`config.mk`:
```
export PLATFORM = asap7
export DESIGN_NAME = w5300_multi_socket_entry
export DESIGN_NICKNAME = d
export VERILOG_FILES = /design/src/rtl/w5300_multi_socket_entry.sv
export SDC_FILE = /design/constraint.sdc
export NUM_CORES = 1
export LEC_CHECK = 0
export BUFFER_PORTS_ARGS = -buffer_cell BUFx2_ASAP7_75t_R
export CORE_MARGIN = 1.5
export CORE_UTILIZATION = 49
export CORNER = WC
export CTS_CLUSTER_DIAMETER = 25
export DETAILED_ROUTE_END_ITERATION = 8
export PLACE_DENSITY = 0.95
export REMOVE_ABC_BUFFERS = 1
export SYNTH_ARGS = -nofsm -noshare
export SYNTH_HDL_FRONTEND = slang
export SYNTH_SLANG_ARGS = --single-unit
```
`constraint.sdc`:
```
# times in ps, capacitances in fF
create_clock -name clk -period 1615 [get_ports clk]
set_clock_uncertainty 20 [all_clocks]
set_input_delay 323 -clock clk [delete_from_list [all_inputs] [get_ports clk]]
set_output_delay 323 -clock clk [all_outputs]
set_load 1 [all_outputs]
```
`src/rtl/w5300_multi_socket_entry.sv`:
```
// w5300_multi_socket_entry
//   Top-level sequencer for the W5300 driver. Brings the chip up (reset wait,
//   common config, per-socket config, ID handshake), then schedules interrupt
//   service, per-socket receive and per-socket transmit. The active engine's
//   bus request is steered onto the shared w5300_interface control bus.
//
// Ports
//   clk, rst_n                 clock, async active-low reset
//   if_addr_o/if_wr_data_o/if_req_o   shared interface bus (addr bit10 = RD/WR)
//   if_rd_data_i, if_op_state_i       interface read data / access-complete pulse
//   int_n_i                    W5300 interrupt (async, active-low)
//   eth_tx_req_i               per-socket transmit request (level)
//   {com,sock,tx,rx}_start_o   engine start pulses
//   {com,sock,tx,rx}_done_i    engine completion pulses
//   {com,sock,tx,rx}_req_i/_addr_i/_wr_data_i   engine bus requests
//   sock_sel_o, tx_sel_o, rx_sel_o    socket index handed to the engines
//   ready_o, error_o, err_clr_i       status / error recovery
//
// state        | meaning
// S_INIT       | post-reset wait
// S_CFG_COM    | common register configuration engine running
// S_CFG_SOCK   | per-socket configuration, one iteration per socket
// S_HANDSHAKE  | reading the ID register, retrying on mismatch
// S_IDLE       | scheduler: irq > receive > transmit
// S_IRQ        | reading IR and merging socket bits into rx_pend
// S_RX         | receive engine serving rx_sel
// S_TX         | transmit engine serving tx_sel
// S_ERROR      | parked until err_clr
module w5300_multi_socket_entry #(
  parameter int NUM_SOCKETS       = 1,
  parameter int RESET_WAIT_CYCLES = 1000,
  parameter int TIMEOUT_CYCLES    = 6000,
  parameter int HS_RETRIES        = 4,
  localparam int SEL_W = (NUM_SOCKETS > 1) ? $clog2(NUM_SOCKETS) : 1
) (
  input  logic                   clk,
  input  logic                   rst_n,
  output logic [10:0]            if_addr_o,
  output logic [15:0]            if_wr_data_o,
  output logic                   if_req_o,
  input  logic [15:0]            if_rd_data_i,
  input  logic                   if_op_state_i,
  input  logic                   int_n_i,
  input  logic [NUM_SOCKETS-1:0] eth_tx_req_i,
  output logic                   com_start_o,
  input  logic                   com_done_i,
  input  logic                   com_req_i,
  input  logic [10:0]            com_addr_i,
  input  logic [15:0]            com_wr_data_i,
  output logic                   sock_start_o,
  input  logic                   sock_done_i,
  input  logic                   sock_req_i,
  input  logic [10:0]            sock_addr_i,
  input  logic [15:0]            sock_wr_data_i,
  output logic                   tx_start_o,
  input  logic                   tx_done_i,
  input  logic                   tx_req_i,
  input  logic [10:0]            tx_addr_i,
  input  logic [15:0]            tx_wr_data_i,
  output logic                   rx_start_o,
  input  logic                   rx_done_i,
  input  logic                   rx_req_i,
  input  logic [10:0]            rx_addr_i,
  input  logic [15:0]            rx_wr_data_i,
  output logic [SEL_W-1:0]       sock_sel_o,
  output logic [SEL_W-1:0]       tx_sel_o,
  output logic [SEL_W-1:0]       rx_sel_o,
  output logic                   ready_o,
  output logic                   error_o,
  input  logic                   err_clr_i
);

  localparam logic        RD     = 1'b1;
  localparam logic [9:0]  ID_REG = 10'h0FE;
  localparam logic [9:0]  IR_REG = 10'h002;
  localparam logic [15:0] ID_VAL = 16'h5300;
  localparam int CNT_MAX = (RESET_WAIT_CYCLES > TIMEOUT_CYCLES) ? RESET_WAIT_CYCLES : TIMEOUT_CYCLES;
  localparam int CNT_W   = $clog2(CNT_MAX + 1);
  localparam int RET_W   = $clog2(HS_RETRIES + 1);

  typedef enum logic [3:0] {
    S_INIT, S_CFG_COM, S_CFG_SOCK, S_HANDSHAKE, S_IDLE, S_IRQ, S_RX, S_TX, S_ERROR
  } state_t;

  state_t                 state_q;
  logic [CNT_W-1:0]       cnt_q;
  logic [RET_W-1:0]       retry_q;
  logic [1:0]             sync_q;
  logic                   irq_pend_q;
  logic [NUM_SOCKETS-1:0] rx_pend_q;
  logic [SEL_W-1:0]       rx_ptr_q, tx_ptr_q;
  logic [SEL_W-1:0]       sock_sel_q, rx_sel_q, tx_sel_q;
  logic                   com_start_q, sock_start_q, rx_start_q, tx_start_q;
  logic                   ready_q, error_q;

  logic                   done_evt, wd_state, to_error;
  logic [SEL_W-1:0]       rx_pick, tx_pick;

  // First set bit at or after ptr, wrapping: smallest forward distance wins.
  function automatic logic [SEL_W-1:0] rr_pick(input logic [NUM_SOCKETS-1:0] mask,
                                               input logic [SEL_W-1:0] ptr);
    logic [SEL_W-1:0] pick;
    int best_d, d;
    pick   = ptr;
    best_d = NUM_SOCKETS;
    for (int i = 0; i < NUM_SOCKETS; i++) begin
      d = (i + NUM_SOCKETS - int'(ptr)) % NUM_SOCKETS;
      if (mask[i] && d < best_d) begin
        best_d = d;
        pick   = SEL_W'(i);
      end
    end
    return pick;
  endfunction

  function automatic logic [SEL_W-1:0] wrap_inc(input logic [SEL_W-1:0] s);
    return (int'(s) == NUM_SOCKETS - 1) ? '0 : s + SEL_W'(1);
  endfunction

  function automatic logic [NUM_SOCKETS-1:0] sel_mask(input logic [SEL_W-1:0] s);
    logic [NUM_SOCKETS-1:0] m;
    for (int i = 0; i < NUM_SOCKETS; i++) m[i] = (int'(s) == i);
    return m;
  endfunction

  always_comb begin
    done_evt = 1'b0;
    case (state_q)
      S_CFG_COM:          done_evt = com_done_i;
      S_CFG_SOCK:         done_evt = sock_done_i;
      S_HANDSHAKE, S_IRQ: done_evt = if_op_state_i;
      S_RX:               done_evt = rx_done_i;
      S_TX:               done_evt = tx_done_i;
      default:            done_evt = 1'b0;
    endcase
    wd_state = !(state_q inside {S_INIT, S_IDLE, S_ERROR});
    // A completion in the timeout cycle takes precedence over the watchdog.
    to_error = (wd_state && int'(cnt_q) == TIMEOUT_CYCLES - 1 && !done_evt) ||
               (state_q == S_HANDSHAKE && if_op_state_i && if_rd_data_i != ID_VAL &&
                int'(retry_q) == HS_RETRIES - 1);
    rx_pick = rr_pick(rx_pend_q, rx_ptr_q);
    tx_pick = rr_pick(eth_tx_req_i, tx_ptr_q);
  end

  always_ff @(posedge clk or negedge rst_n) begin
    if (!rst_n) begin
      state_q      <= S_INIT;
      cnt_q        <= '0;
      retry_q      <= '0;
      sync_q       <= 2'b11;
      irq_pend_q   <= 1'b0;
      rx_pend_q    <= '0;
      rx_ptr_q     <= '0;
      tx_ptr_q     <= '0;
      sock_sel_q   <= '0;
      rx_sel_q     <= '0;
      tx_sel_q     <= '0;
      com_start_q  <= 1'b0;
      sock_start_q <= 1'b0;
      rx_start_q   <= 1'b0;
      tx_start_q   <= 1'b0;
      ready_q      <= 1'b0;
      error_q      <= 1'b0;
    end else begin
      sync_q       <= {sync_q[0], int_n_i};
      com_start_q  <= 1'b0;
      sock_start_q <= 1'b0;
      rx_start_q   <= 1'b0;
      tx_start_q   <= 1'b0;
      cnt_q        <= (state_q == S_IDLE || state_q == S_ERROR) ? '0 : cnt_q + CNT_W'(1);
      if (!sync_q[1] && state_q != S_ERROR && state_q != S_INIT) irq_pend_q <= 1'b1;

      case (state_q)
        S_INIT: if (int'(cnt_q) == RESET_WAIT_CYCLES - 1) begin
          state_q     <= S_CFG_COM;
          com_start_q <= 1'b1;
          cnt_q       <= '0;
        end
        S_CFG_COM: if (com_done_i) begin
          state_q      <= S_CFG_SOCK;
          sock_sel_q   <= '0;
          sock_start_q <= 1'b1;
          cnt_q        <= '0;
        end
        S_CFG_SOCK: if (sock_done_i) begin
          cnt_q <= '0;  // each socket iteration gets a full watchdog budget
          if (int'(sock_sel_q) == NUM_SOCKETS - 1) begin
            state_q <= S_HANDSHAKE;
            retry_q <= '0;
          end else begin
            sock_sel_q   <= sock_sel_q + SEL_W'(1);
            sock_start_q <= 1'b1;
          end
        end
        S_HANDSHAKE: if (if_op_state_i) begin
          cnt_q <= '0;  // each ID read gets a full watchdog budget
          if (if_rd_data_i == ID_VAL) begin
            state_q <= S_IDLE;
            ready_q <= 1'b1;
          end else begin
            retry_q <= retry_q + RET_W'(1);
          end
        end
        S_IDLE: begin
          cnt_q <= '0;
          if (irq_pend_q) begin
            state_q <= S_IRQ;
          end else if (|rx_pend_q) begin
            state_q    <= S_RX;
            rx_sel_q   <= rx_pick;
            rx_start_q <= 1'b1;
          end else if (|eth_tx_req_i) begin
            state_q    <= S_TX;
            tx_sel_q   <= tx_pick;
            tx_start_q <= 1'b1;
          end
        end
        S_IRQ: if (if_op_state_i) begin
          rx_pend_q  <= rx_pend_q | if_rd_data_i[NUM_SOCKETS-1:0];
          irq_pend_q <= 1'b0;
          state_q    <= S_IDLE;
          cnt_q      <= '0;
        end
        S_RX: if (rx_done_i) begin
          rx_pend_q <= rx_pend_q & ~sel_mask(rx_sel_q);
          rx_ptr_q  <= wrap_inc(rx_sel_q);
          state_q   <= S_IDLE;
          cnt_q     <= '0;
        end
        S_TX: if (tx_done_i) begin
          tx_ptr_q <= wrap_inc(tx_sel_q);
          state_q  <= S_IDLE;
          cnt_q    <= '0;
        end
        S_ERROR: if (err_clr_i) begin
          state_q <= S_INIT;
          error_q <= 1'b0;
          cnt_q   <= '0;
        end
        default: state_q <= S_ERROR;
      endcase

      if (to_error) begin
        state_q    <= S_ERROR;
        error_q    <= 1'b1;
        ready_q    <= 1'b0;
        rx_pend_q  <= '0;
        irq_pend_q <= 1'b0;
        rx_ptr_q   <= '0;
        tx_ptr_q   <= '0;
        cnt_q      <= '0;
      end
    end
  end

  // Bus switch: decoded from the current state only, so reset drops it at once.
  always_comb begin
    if_req_o     = 1'b0;
    if_wr_data_o = 16'h0000;
    if_addr_o    = {RD, 10'h000};
    case (state_q)
      S_CFG_COM:   {if_req_o, if_wr_data_o, if_addr_o} = {com_req_i, com_wr_data_i, com_addr_i};
      S_CFG_SOCK:  {if_req_o, if_wr_data_o, if_addr_o} = {sock_req_i, sock_wr_data_i, sock_addr_i};
      S_RX:        {if_req_o, if_wr_data_o, if_addr_o} = {rx_req_i, rx_wr_data_i, rx_addr_i};
      S_TX:        {if_req_o, if_wr_data_o, if_addr_o} = {tx_req_i, tx_wr_data_i, tx_addr_i};
      S_HANDSHAKE: begin if_req_o = 1'b1; if_addr_o = {RD, ID_REG}; end
      S_IRQ:       begin if_req_o = 1'b1; if_addr_o = {RD, IR_REG}; end
      default:     ;
    endcase
  end

  assign com_start_o  = com_start_q;
  assign sock_start_o = sock_start_q;
  assign rx_start_o   = rx_start_q;
  assign tx_start_o   = tx_start_q;
  assign sock_sel_o   = sock_sel_q;
  assign rx_sel_o     = rx_sel_q;
  assign tx_sel_o     = tx_sel_q;
  assign ready_o      = ready_q;
  assign error_o      = error_q;

endmodule

```
==> summary.md, run 1 <==
| Metric | Value |
|---|---|
| Simple-gate share of the synthesized area | 26.4% |
| Max cap viols | 0 |
| Final setup violation count | 0 |
| Vias | 3822 |
| Critical path data required time | 1272 ps |
| Starting Density | 50.0% |
| Leakage | 0.521 uW |
| Worst Path Max Fanout | 30 |
| Port bufs | 171 |
| Max Clk Rate | 1000 MHz |
| Crit path kind | flip-flop to primary output |
| Largest net degree at the start of global routing | 31 |
| Cts repair resizes | 0 |
| Die area | 132 um2 |
| Dpl cells | 516 |
| CP max stage delay | 160 ps |
| Worst skew pair latency | 75 ps |
| Final setup margin | 615 ps |
| RSZ-0062 raised after global routing | false |
| Syn_area_per_cell | 0.129 um2 |
| Commonest non-fill, non-tap cells in the layout | 177 x BUFx2, 35 x AO32x1, 30 x DFFASRHQNx1, 30 x TIEHIx1, 29 x INVx1 |
| Commonest non-fill, non-tap cell in the layout | BUFx2 |
| Dpl hpwl | 1000 um |
| Status | finished, final reports clean |
| Switching pwr | 50.5 uW |
| Dominant cell type by area after synthesis | DFFASRHQNx1 |
| Placer Congestion | 0.650 |
| Clk buf depth | 2 |
| H-tree Lvls | 2 |
| GRT Total Usage | 10.6% |
| Ports | 175 |
| Compound-gate portion of the synthesized area | 30.9% |
| Area added between synthesis and finish | 41.4% |
| First-pass iteration count of the detailed router | 4 |
| Yosys warning total | 1 |
| Sw frac | 42.4% |
| Nets@finish | 599 |
| CTS buffer count | 5 |
| Crit. End Element | primary output |
| Fin cells | 524 |
| Synth cell types | 32 |
| Final wirelength | 1200 um |
| DRC | 0 |
| Detailed Route Iter0 Violations | 134 |
| Internal | 68.0 uW |
| PwrDens | 2370 nW/um2 |
| CTS Root Buffer Type | BUFx2 |
| Worst hold slack | 40.4 ps |
| CP Cell Sequence | NOR2x1 -> AND3x1 -> AO221x1 -> BUFx2 |
| Worst slew margin | 14.3% |
| Vias in the first global route | 3711 |
| Sequential-to-total area share from yosys stat | 32.1% |
| Area contributors post-synth | DFFASRHQNx1 32%, AO32x1 12%, AO221x1 9.5% |
| Clk sinks | 30 |
| Grt ovf | 0 |
| Hold Path Class | flip-flop to flip-flop |
| Global-route wire length before repair | 1850 um |
| Sequential group share of total power | 19.5% |
| # diodes | 0 |
| Cts hold-fix bufs | 0 |
| Register bit total from synthesis | 30 |
| Cells after Synth | 275 |
| Adder-Cell Fraction of Synth Area | 0% |
| Final Hold Fails | 0 |
| Setup TNS Final | 0 ps |
| Largest family of logic cells by synthesized area | compound AO/OA/AOI/OAI gates |
| Avg WL per Cell | 2.28 um |
| Die Y | 11.5 um |
| Clock network power share | 10.4% |
| Post-CTS setup buffer count | 0 |
| FP Rows | 31 |
| Share of cells above drive strength 1 | 47.6% |
| Pre-CTS setup slack | 709 ps |
| Routed Antenna Nets | 0 |
| Max VDD drop | 783 uV |
| Slew @ Worst Pin | 274 ps |
| Fin. max-slew vios | 0 |
| Core outline area | 71.0 um2 |
| CTS clk-pin slew, worst paths | 45 ps |
| Die Width | 11.5 um |
| Final min period | 1000 ps |
| Yosys top cell area share | 32.1% |
| Tcrit/Tclk final | 61.9% |
| CP arrival | 657 ps |
| Post-synth design cell area | 35.5 um2 |
| CTS tree | built |
| Slowest-stage cell, CP | DFFASRHQNx1 |
| Critical path launch point type | flip-flop |
| Vias per cell | 7.29 |
| Combinational group share of total power | 70.1% |
| Xor/xnor share of the synthesized area | 1.81% |
==> power groups by stage <==
| stage | Clock [uW] | Combinational [uW] | Sequential, uW |
|---|---|---|---|
| after global placement | 0 | 81.8 | 23.1 |
| after global routing | 13.0 | 87.2 | 23.4 |
| final | 12.4 | 83.5 | 23.2 |
| after detailed placement | 0 | 82.9 | 23.2 |
| after floorplan | 0 | 56.9 | 22.4 |
| after CTS | 12.3 | 83.1 | 23.0 |
==> critical path: cells and delay by family, from the launching register on <==
| kind | cells | cell delay, ps |
|---|---|---|
| AO/OA/AOI/OAI | 1 | 77 |
| AND/OR/NAND/NOR | 2 | 307 |
| buffers and inverters | 1 | 33 |
| flip-flops | 1 | 160 |
==> layer usage <==
| metal | track usage (%) | wire [um] | part of all wire, % |
|---|---|---|---|
| M7 | 0 | 0 | 0 |
| M6 | 0 | 0 | 0 |
| M5 | 5.77 | 101 | 8.5 |
| M4 | 9.96 | 262 | 22 |
| M3 | 19.2 | 499 | 42 |
| M2 | 18.0 | 332 | 28 |
==> synth_stat cells <==
library cell and number:
INVx1 29, BUFx3 2, DFFASRHQNx1 30, OA21x2 2, AOI21x1 3, AO32x1 35
AOI221x1 1, OR3x1 14, NOR2x1 5, TIELOx1 1, OA22x2 1, OR5x1 8
NAND2x1 15, AND5x1 1, NOR3x1 1, AO22x1 3, AND3x2 7, OAI21x1 4
AO222x2 2, AND4x1 4, TIEHIx1 1, OR2x2 5, AO221x1 23, XOR2x2 4
AND3x1 13, BUFx6f 1, AO21x1 12, BUFx2 20, OA211x2 3, OR4x1 8
AND2x4 3, AND2x2 14
==> per-stage QoR <==
stage          util, %  power [uW]  instance area [um2]
6_report          70.6         119                 50.1
5_1_grt           70.6         124                 50.1
4_1_cts           70.6         118                 50.1
3_5_place_dp      69.5         106                 49.3
3_3_place_gp      69.5         105                 49.3
2_1_floorplan        -        79.3                 35.0
==> worst paths after layout <==
check                      slack, ps         endpoint        from  depth (start not counted)
max                              615  if_wr_data_o[7]  state_q[2]                          4
min                               40        sync_q[1]   sync_q[0]                          1
max reg2reg                      850         cnt_q[4]  state_q[2]                          6
min reg2reg                       40        sync_q[1]   sync_q[0]                          1
max in group asynchronous       1224        sync_q[1]       rst_n                          1
min in group asynchronous        255       retry_q[0]       rst_n                          1
==> state kept, by name, indices dropped and copies added, names as in the netlist, 2 cells and up <==
signal / flops
sync_q: 2
retry_q: 3
cnt_q: 13
state_q: 4
==> final cells by class <==
class	count	area, um2
Timing Repair Buffer	171	12.5
Tie cell	33	1.44
Sequential cell	30	11.4
Fill cell	378	20.8
Inverter	29	1.27
Clock buffer	8	0.816
Multi-Input combinational cell	191	21.0
Tap cell	62	1.81
==> logic make-up after synthesis <==
family	Yosys count
buf+inv	52
flops	30
other cells	2
xor+xnor	4
compound gates	89
simple gates	98
(Power assumes the default switching activity.)
==> inputs of run 2 (changes only) <==
- CORE_UTILIZATION: 49 -> 45
- PLACE_DENSITY: 0.95 -> 0.92
- clock period: 1615 -> 1026 ps (I/O delays scaled with it)
==> run 2 against run 1 <==
Effect of this change:
- sequential power increased by 57%
- first-iteration DRC count decreased by 8.2%
- sequential share of layout area about the same
- count of clock-buffer cells in the layout decreased by 1
- worst setup slack got worse by 450 ps
- core utilization decreased by 5.0 points
- register-to-register slack got worse by 550 ps
- global-route usage decreased by 0.48 points
==> summary.md, run 2 (synthesized netlist as in run 1, its figures left out) <==
| Metric | Value |
|---|---|
| Status | finished, final reports clean |
| CP startpoint | state_q[3] |
| Largest reg by FF count | cnt_q |
| WL M2 | 320 um (-3.6%) |
| Setup TNS Final | 0 ps (unchanged) |
| Clk buf depth | 2 (unchanged) |
| FP Rows | 32 (+3.2%) |
| Post-CTS setup buffer count | 0 (unchanged) |
| Final setup margin | 167 ps (-448 ps) |
| Die Y | 11.9 um (+3.2%) |
| Ports | 175 (unchanged) |
| CP Cell Sequence | AND2x2 -> AND3x1 -> AO32x1 -> AO221x1 -> BUFx2 |
| Vias | 3862 (+1.0%) |
| R2R depth | 6 (unchanged) |
| Tcrit/Tclk final | 83.7% |
| Fin. max-slew vios | 0 (unchanged) |
| Grt ovf | 0 (unchanged) |
| Worst Path Max Fanout | 30 (unchanged) |
| Design area | 50.2 um2 (+0.17%) |
| CP max stage delay | 159 ps (about the same) |
| Worst slew margin | 14.5% (+0.23 points) |
| Largest net degree at the start of global routing | 31 (unchanged) |
| CTS Root Buffer Type | BUFx2 |
| GR peak layer | M3 |
| DRC | 0 (unchanged) |
| Commonest non-fill, non-tap cell in the layout | BUFx2 |
| Crit. End Element | primary output |
| Avg WL per Cell | 2.27 um (-0.46%) |
| PwrDens | 3720 nW/um2 (+57%) |
| GRT Total Usage | 10.1% (-0.48 points) |
| Max reg flops | 13 (unchanged) |
| Core outline area | 76.5 um2 (+7.8%) |
| Worst hold start | sync_q[0] |
| CP endpoint | if_wr_data_o[15] |
| Area added between synthesis and finish | 41.6% |
| H-tree Lvls | 2 (unchanged) |
| Slowest-stage cell, CP | AND3x1 |
| Fin cells | 526 (+0.38%) |
| M3 Use GR | 18.1% (-1.1 points) |
| Final setup violation count | 0 (unchanged) |
| M4 Use GR | 9.81% (-0.15 points) |
| Share of cells above drive strength 1 | 47.6% (unchanged) |
| Final Hold Fails | 0 (unchanged) |
| Vias in the first global route | 3774 (+1.7%) |
| Global-route wire length before repair | 1820 um (-1.5%) |
| Placer Congestion | 0.641 (-1.4%) |
| Starting Density | 46.3% (-3.6 points) |
| Routed Antenna Nets | 0 (unchanged) |
| Dpl hpwl | 1010 um (+0.76%) |
| Critical path buffers and inverters | 1 (unchanged) |
| # diodes | 0 (unchanged) |
| Max cap viols | 0 (unchanged) |
| Final min period | 859 ps |
| Top Registers | cnt_q (13), state_q (4), retry_q (3) |
| CTS buffer count | 5 (unchanged) |
| Worst skew pair latency | 75 ps (about the same) |
| WL M3 | 504 um (+1.0%) |
| Hold Path Class | flip-flop to flip-flop |
| First-pass iteration count of the detailed router | 4 (unchanged) |
| Max VDD drop | 1390 uV (+77%) |
| Dpl cells | 519 (+0.58%) |
| Filler cell count in the final layout | 376 (-0.53%) |
| Cts repair resizes | 0 (unchanged) |
| Critical path launch point type | flip-flop |
| M4 wire len | 280 um (+6.9%) |
| R2r endpoint | cnt_q[6] |
| Max Clk Rate | 1160 MHz |
| Leakage | 0.522 uW (+0.29%) |
| RSZ-0062 raised after global routing | false |
| Dpl cell area | 49.4 um2 (+0.27%) |
| Crit path max-delay family | simple AND/OR/NAND/NOR gates |
| Die Width | 11.9 um (+3.2%) |
| Critical path data required time | 801 ps (-471 ps) |
| Crit path kind | flip-flop to primary output |
| Vias per cell | 7.34 (+0.66%) |
| R2r startpoint | state_q[2] |
| Commonest non-fill, non-tap cells in the layout | 177 x BUFx2, 35 x AO32x1, 30 x DFFASRHQNx1, 30 x TIEHIx1, 29 x INVx1 |
| Cts hold-fix bufs | 0 (unchanged) |
| Cell depth of the worst setup path | 5 (+1) |
| R2R Setup Slk | 299 ps (-551 ps) |
| Nets@finish | 600 (+0.17%) |
| Die area | 141 um2 (+6.5%) |
| Detailed Route Iter0 Violations | 123 (-8.2%) |
| Final wirelength | 1190 um (about the same) |
| Slew @ Worst Pin | 274 ps (-0.734 ps) |
| Port bufs | 171 (unchanged) |
| Clk sinks | 30 (unchanged) |
| CP arrival | 634 ps (-23 ps) |
| CTS clk-pin slew, worst paths | 45 ps (about the same) |
| CTS tree | built |
| Pre-CTS setup slack | 265 ps (-444 ps) |
| GRT M2 Usage | 18.0% (-0.024 points) |
==> run 2: cell types whose count changed in the layout (fill, tap and decap cells not counted) <==
cell / change
BUFx8: -1
BUFx10: +1
==> run 2: report_power, final <==
group | total (uW) | leakage, uW | internal (uW) | switching, uW
combinational | 131 | 0.448 | 69.9 | 61.1
clock | 19.0 | 0.0132 | 10.2 | 8.75
sequential | 36.4 | 0.0606 | 27.1 | 9.24
==> run 2: worst min-delay path by stage <==
stage           endpoint  slack (ps)  depth (start not counted)
2_1_floorplan  sync_q[1]          47                          1
3_3_place_gp   sync_q[1]          50                          1
3_5_place_dp   sync_q[1]          53                          1
4_1_cts        sync_q[1]          52                          1
5_1_grt        sync_q[1]          55                          1
6_report       sync_q[1]          50                          1
==> run 2: area by class of cell <==
type                       instances  area (um2)  area share [%]
clock buffer                       7       0.773            1.54
multi-input combinational        191        21.0            41.7
timing repair buffer             172        12.5            25.0
inverter                          29        1.27            2.53
tap                               64        1.87            3.72
sequential                        30        11.4            22.6
tie                               33        1.44            2.87
==> run 2: metrics by stage <==
stage | utilization (%) | hold slack [ps] | power, uW
after floorplan | - | 47.2 | 125
after global routing | 65.6 | 55.0 | 194
after CTS | 65.6 | 52.0 | 187
final | 65.6 | 50.1 | 187
after global placement | 64.6 | 50.2 | 166
after detailed placement | 64.6 | 52.7 | 168
==> run 2: metal layers <==
metal	share of wire [%]	vias to the layer above
M7	0	-
M6	0	0
M5	7.4	2
M4	23	86
M3	42	442
M2	27	1916
M1	-	1416
==> inputs of run 3 (changes only) <==
- ABC_AREA: default -> 1
- CORE_UTILIZATION: 45 -> 44
- PLACE_DENSITY: 0.92 -> 0.9
- clock period: 1026 -> 769 ps (I/O delays scaled with it)
==> run 3 against run 2 <==
Effect of this change:
- non-clock buffer count up 5
- critical path depth stayed put
- critical path type unchanged
- worst setup slack got worse by 140 ps
- wire length rose by 16%
- sequential cell count unchanged
- largest cell class unchanged
- largest power group unchanged
==> summary.md, run 3 <==
| Metric | Value |
|---|---|
| Hold Path Class | flip-flop to flip-flop |
| CP arrival | 566 ps (-68 ps) |
| Worst hold start | sync_q[0] |
| Vias per cell | 6.83 (-7.0%) |
| Final wirelength | 1390 um (+16%) |
| Async S/R FF share, synth | 100% (unchanged) |
| Nets@finish | 663 (+11%) |
| Design area | 59.1 um2 (+18%) |
| CTS clk-pin slew, worst paths | 44 ps (about the same) |
| R2R depth | 9 (+3) |
| Setup TNS Final | 0 ps (unchanged) |
| Synth top cells by count | 36 x NOR2x1, 32 x NAND2x1, 30 x DFFASRHQNx1 |
| Synth cell types | 33 (+3.1%) |
| R2r startpoint | state_q[3] |
| Cells after Synth | 328 (+19%) |
| Final setup violation count | 0 (unchanged) |
| Critical path data required time | 595 ps (-206 ps) |
| Syn_area_per_cell | 0.134 um2 (+3.6%) |
| DRC | 0 (unchanged) |
| Commonest non-fill, non-tap cell in the layout | BUFx2 |
| Filler cell count in the final layout | 489 (+30%) |
| Final Hold Fails | 0 (unchanged) |
| Status | finished, final reports clean |
| Area added between synthesis and finish | 34.9% |
| Dominant cell type by area after synthesis | DFFASRHQNx1 |
| Tcrit/Tclk final | 96.1% |
| GRT Total Usage | 9.60% (-0.53 points) |
| Yosys warning total | 1 (unchanged) |
| Worst Path Max Fanout | 27 (-10%) |
| Grt ovf | 0 (unchanged) |
| Register Area | 11.4 um2 (unchanged) |
| Crit path kind | flip-flop to primary output |
| R2R Setup Slk | 177 ps (-122 ps) |
| Ports | 175 (unchanged) |
| Die Y | 13.0 um (+9.3%) |
| Clk buf depth | 2 (unchanged) |
| Hold Crit Depth | 1 (unchanged) |
| Yosys top cell area share | 25.9% (-6.1 points) |
| Placer Congestion | 0.623 (-2.7%) |
| Dpl cell area | 57.8 um2 (+17%) |
| Fin. max-slew vios | 0 (unchanged) |
| Most used DFF post-synth | DFFASRHQNx1 |
| Routed Antenna Nets | 0 (unchanged) |
| Vias in the first global route | 3891 (+3.1%) |
| CTS Root Buffer Type | BUFx2 |
| Leakage | 0.621 uW (+19%) |
| Detailed Route Iter0 Violations | 91 (-26%) |
| Sequential-to-total area share from yosys stat | 25.9% (-6.1 points) |
| Register bit total from synthesis | 30 (unchanged) |
| Worst skew pair latency | 75 ps (about the same) |
| H-tree Lvls | 2 (unchanged) |
| Post-synth design cell area | 43.8 um2 (+24%) |
| Max VDD drop | 2260 uV (+63%) |
| CTS buffer count | 5 (unchanged) |
| Top Registers | cnt_q (13), state_q (4), retry_q (3) |
| Port bufs | 171 (unchanged) |
| Max cap viols | 0 (unchanged) |
| Critical path launch point type | flip-flop |
| Area of the multi-input gates | 28.6 um2 (+37%) |
| Area contributors post-synth | DFFASRHQNx1 26%, NOR2x1 7.2%, NAND2x1 6.4% |
| Die area | 168 um2 (+19%) |
| Crit. End Element | primary output |
| Most common cell in the netlist | NOR2x1 |
| Largest reg by FF count | cnt_q |
| Die Width | 13.0 um (+9.3%) |
| Commonest non-fill, non-tap cells in the layout | 180 x BUFx2, 36 x NOR2x1, 32 x NAND2x1, 30 x DFFASRHQNx1, 30 x TIEHIx1 |
| Max reg flops | 13 (unchanged) |
| Global-route wire length before repair | 2060 um (+13%) |
| Core outline area | 96.6 um2 (+26%) |
| Hold Path End | sync_q[1] |
| Max Clk Rate | 1350 MHz |
| Clk sinks | 30 (unchanged) |
| CTS tree | built |
| Worst slew margin | 19.7% (+5.2 points) |
| First-pass iteration count of the detailed router | 4 (unchanged) |
| # diodes | 0 (unchanged) |
| RSZ-0062 raised after global routing | false |
| R2r endpoint | cnt_q[11] |
| Avg WL per Cell | 2.32 um (+2.1%) |
| PwrDens | 4560 nW/um2 (+23%) |
| Final min period | 739 ps |
| Slew @ Worst Pin | 257 ps (-16.7 ps) |
| Cts hold-fix bufs | 0 (unchanged) |
| Vias | 4082 (+5.7%) |
| FP Rows | 36 (+13%) |
| Share of cells above drive strength 1 | 44.3% (-3.3 points) |
| Dpl hpwl | 1170 um (+16%) |
| Cts repair resizes | 0 (unchanged) |
| Largest net degree at the start of global routing | 31 (unchanged) |
| Starting Density | 45.4% (-0.96 points) |
[run 3: repair_timing]
item	4_1_cts	5_1_grt
setup buffers	0	5
endpoints found under the setup margin	0	9
hold endpoints to repair	0	0
[run 3: worst max-delay path, stage by stage, from the launching register on]
cell	delay, ps
DFFASRHQNx1	147
NAND2x2	63
NOR2x1	114
AO32x1	85
OR3x1	44
BUFx2	32
[run 3: layer usage]
metal / up-vias / global-route usage, % / routed length (um)
M2: 2087 / 21.5 / 470
M7: - / 0 / 0
M1: 1513 / - / -
M3: 416 / 17.3 / 573
M4: 66 / 4.57 / 256
M5: 0 / 4.07 / 85
M6: 0 / 0 / 0
[run 3: through the flow]
step | power (uW) | utilization [%] | hold WS (ps) | instances | setup slack [ps]
finish | 270 | 61.2 | 46.9 | 598 | 29.6
global route | 280 | 61.2 | 46.0 | 598 | 13.3
CTS | 266 | 60.8 | 47.7 | 593 | 16.4
detailed placement | 238 | 59.8 | 48.8 | 585 | 109
global placement | 236 | 59.8 | 48.0 | 585 | 122
floorplan | 185 | - | 47.2 | 341 | 105
[run 3: where the power goes]
part	leakage [uW]	switching [uW]	internal [uW]
clock network	0.0146	12.3	15.4
registers	0.0606	9.34	37.3
logic	0.546	107	87.3
[run 3: cell type report]
class	instances	share of cell area, %
timing repair buffer	177	22.1
inverter	34	2.81
sequential	30	19.2
multi-input combinational	244	48.4
tap	72	3.55
tie	33	2.44
clock buffer	8	1.50
[run 3: kinds of logic after synthesis]
family                    Yosys count  synth area share [%]
AOI/OAI and AO/OA                  83                  23.2
DFF                                30                  25.9
and+or+nand+nor                   151                  38.4
other                               2                 0.200
buffers and inverters              52                  8.58
xor gates and xnor gates           10                  3.66
[run 3: worst max path at each step]
stage / end / from / slack [ps]
floorplan: rx_pend_q / state_q[0] / 105
global placement: if_wr_data_o[15] / state_q[1] / 122
detailed placement: if_wr_data_o[15] / state_q[1] / 109
CTS: if_wr_data_o[15] / state_q[1] / 16
global route: if_addr_o[5] / state_q[3] / 13
finish: if_addr_o[5] / state_q[3] / 30
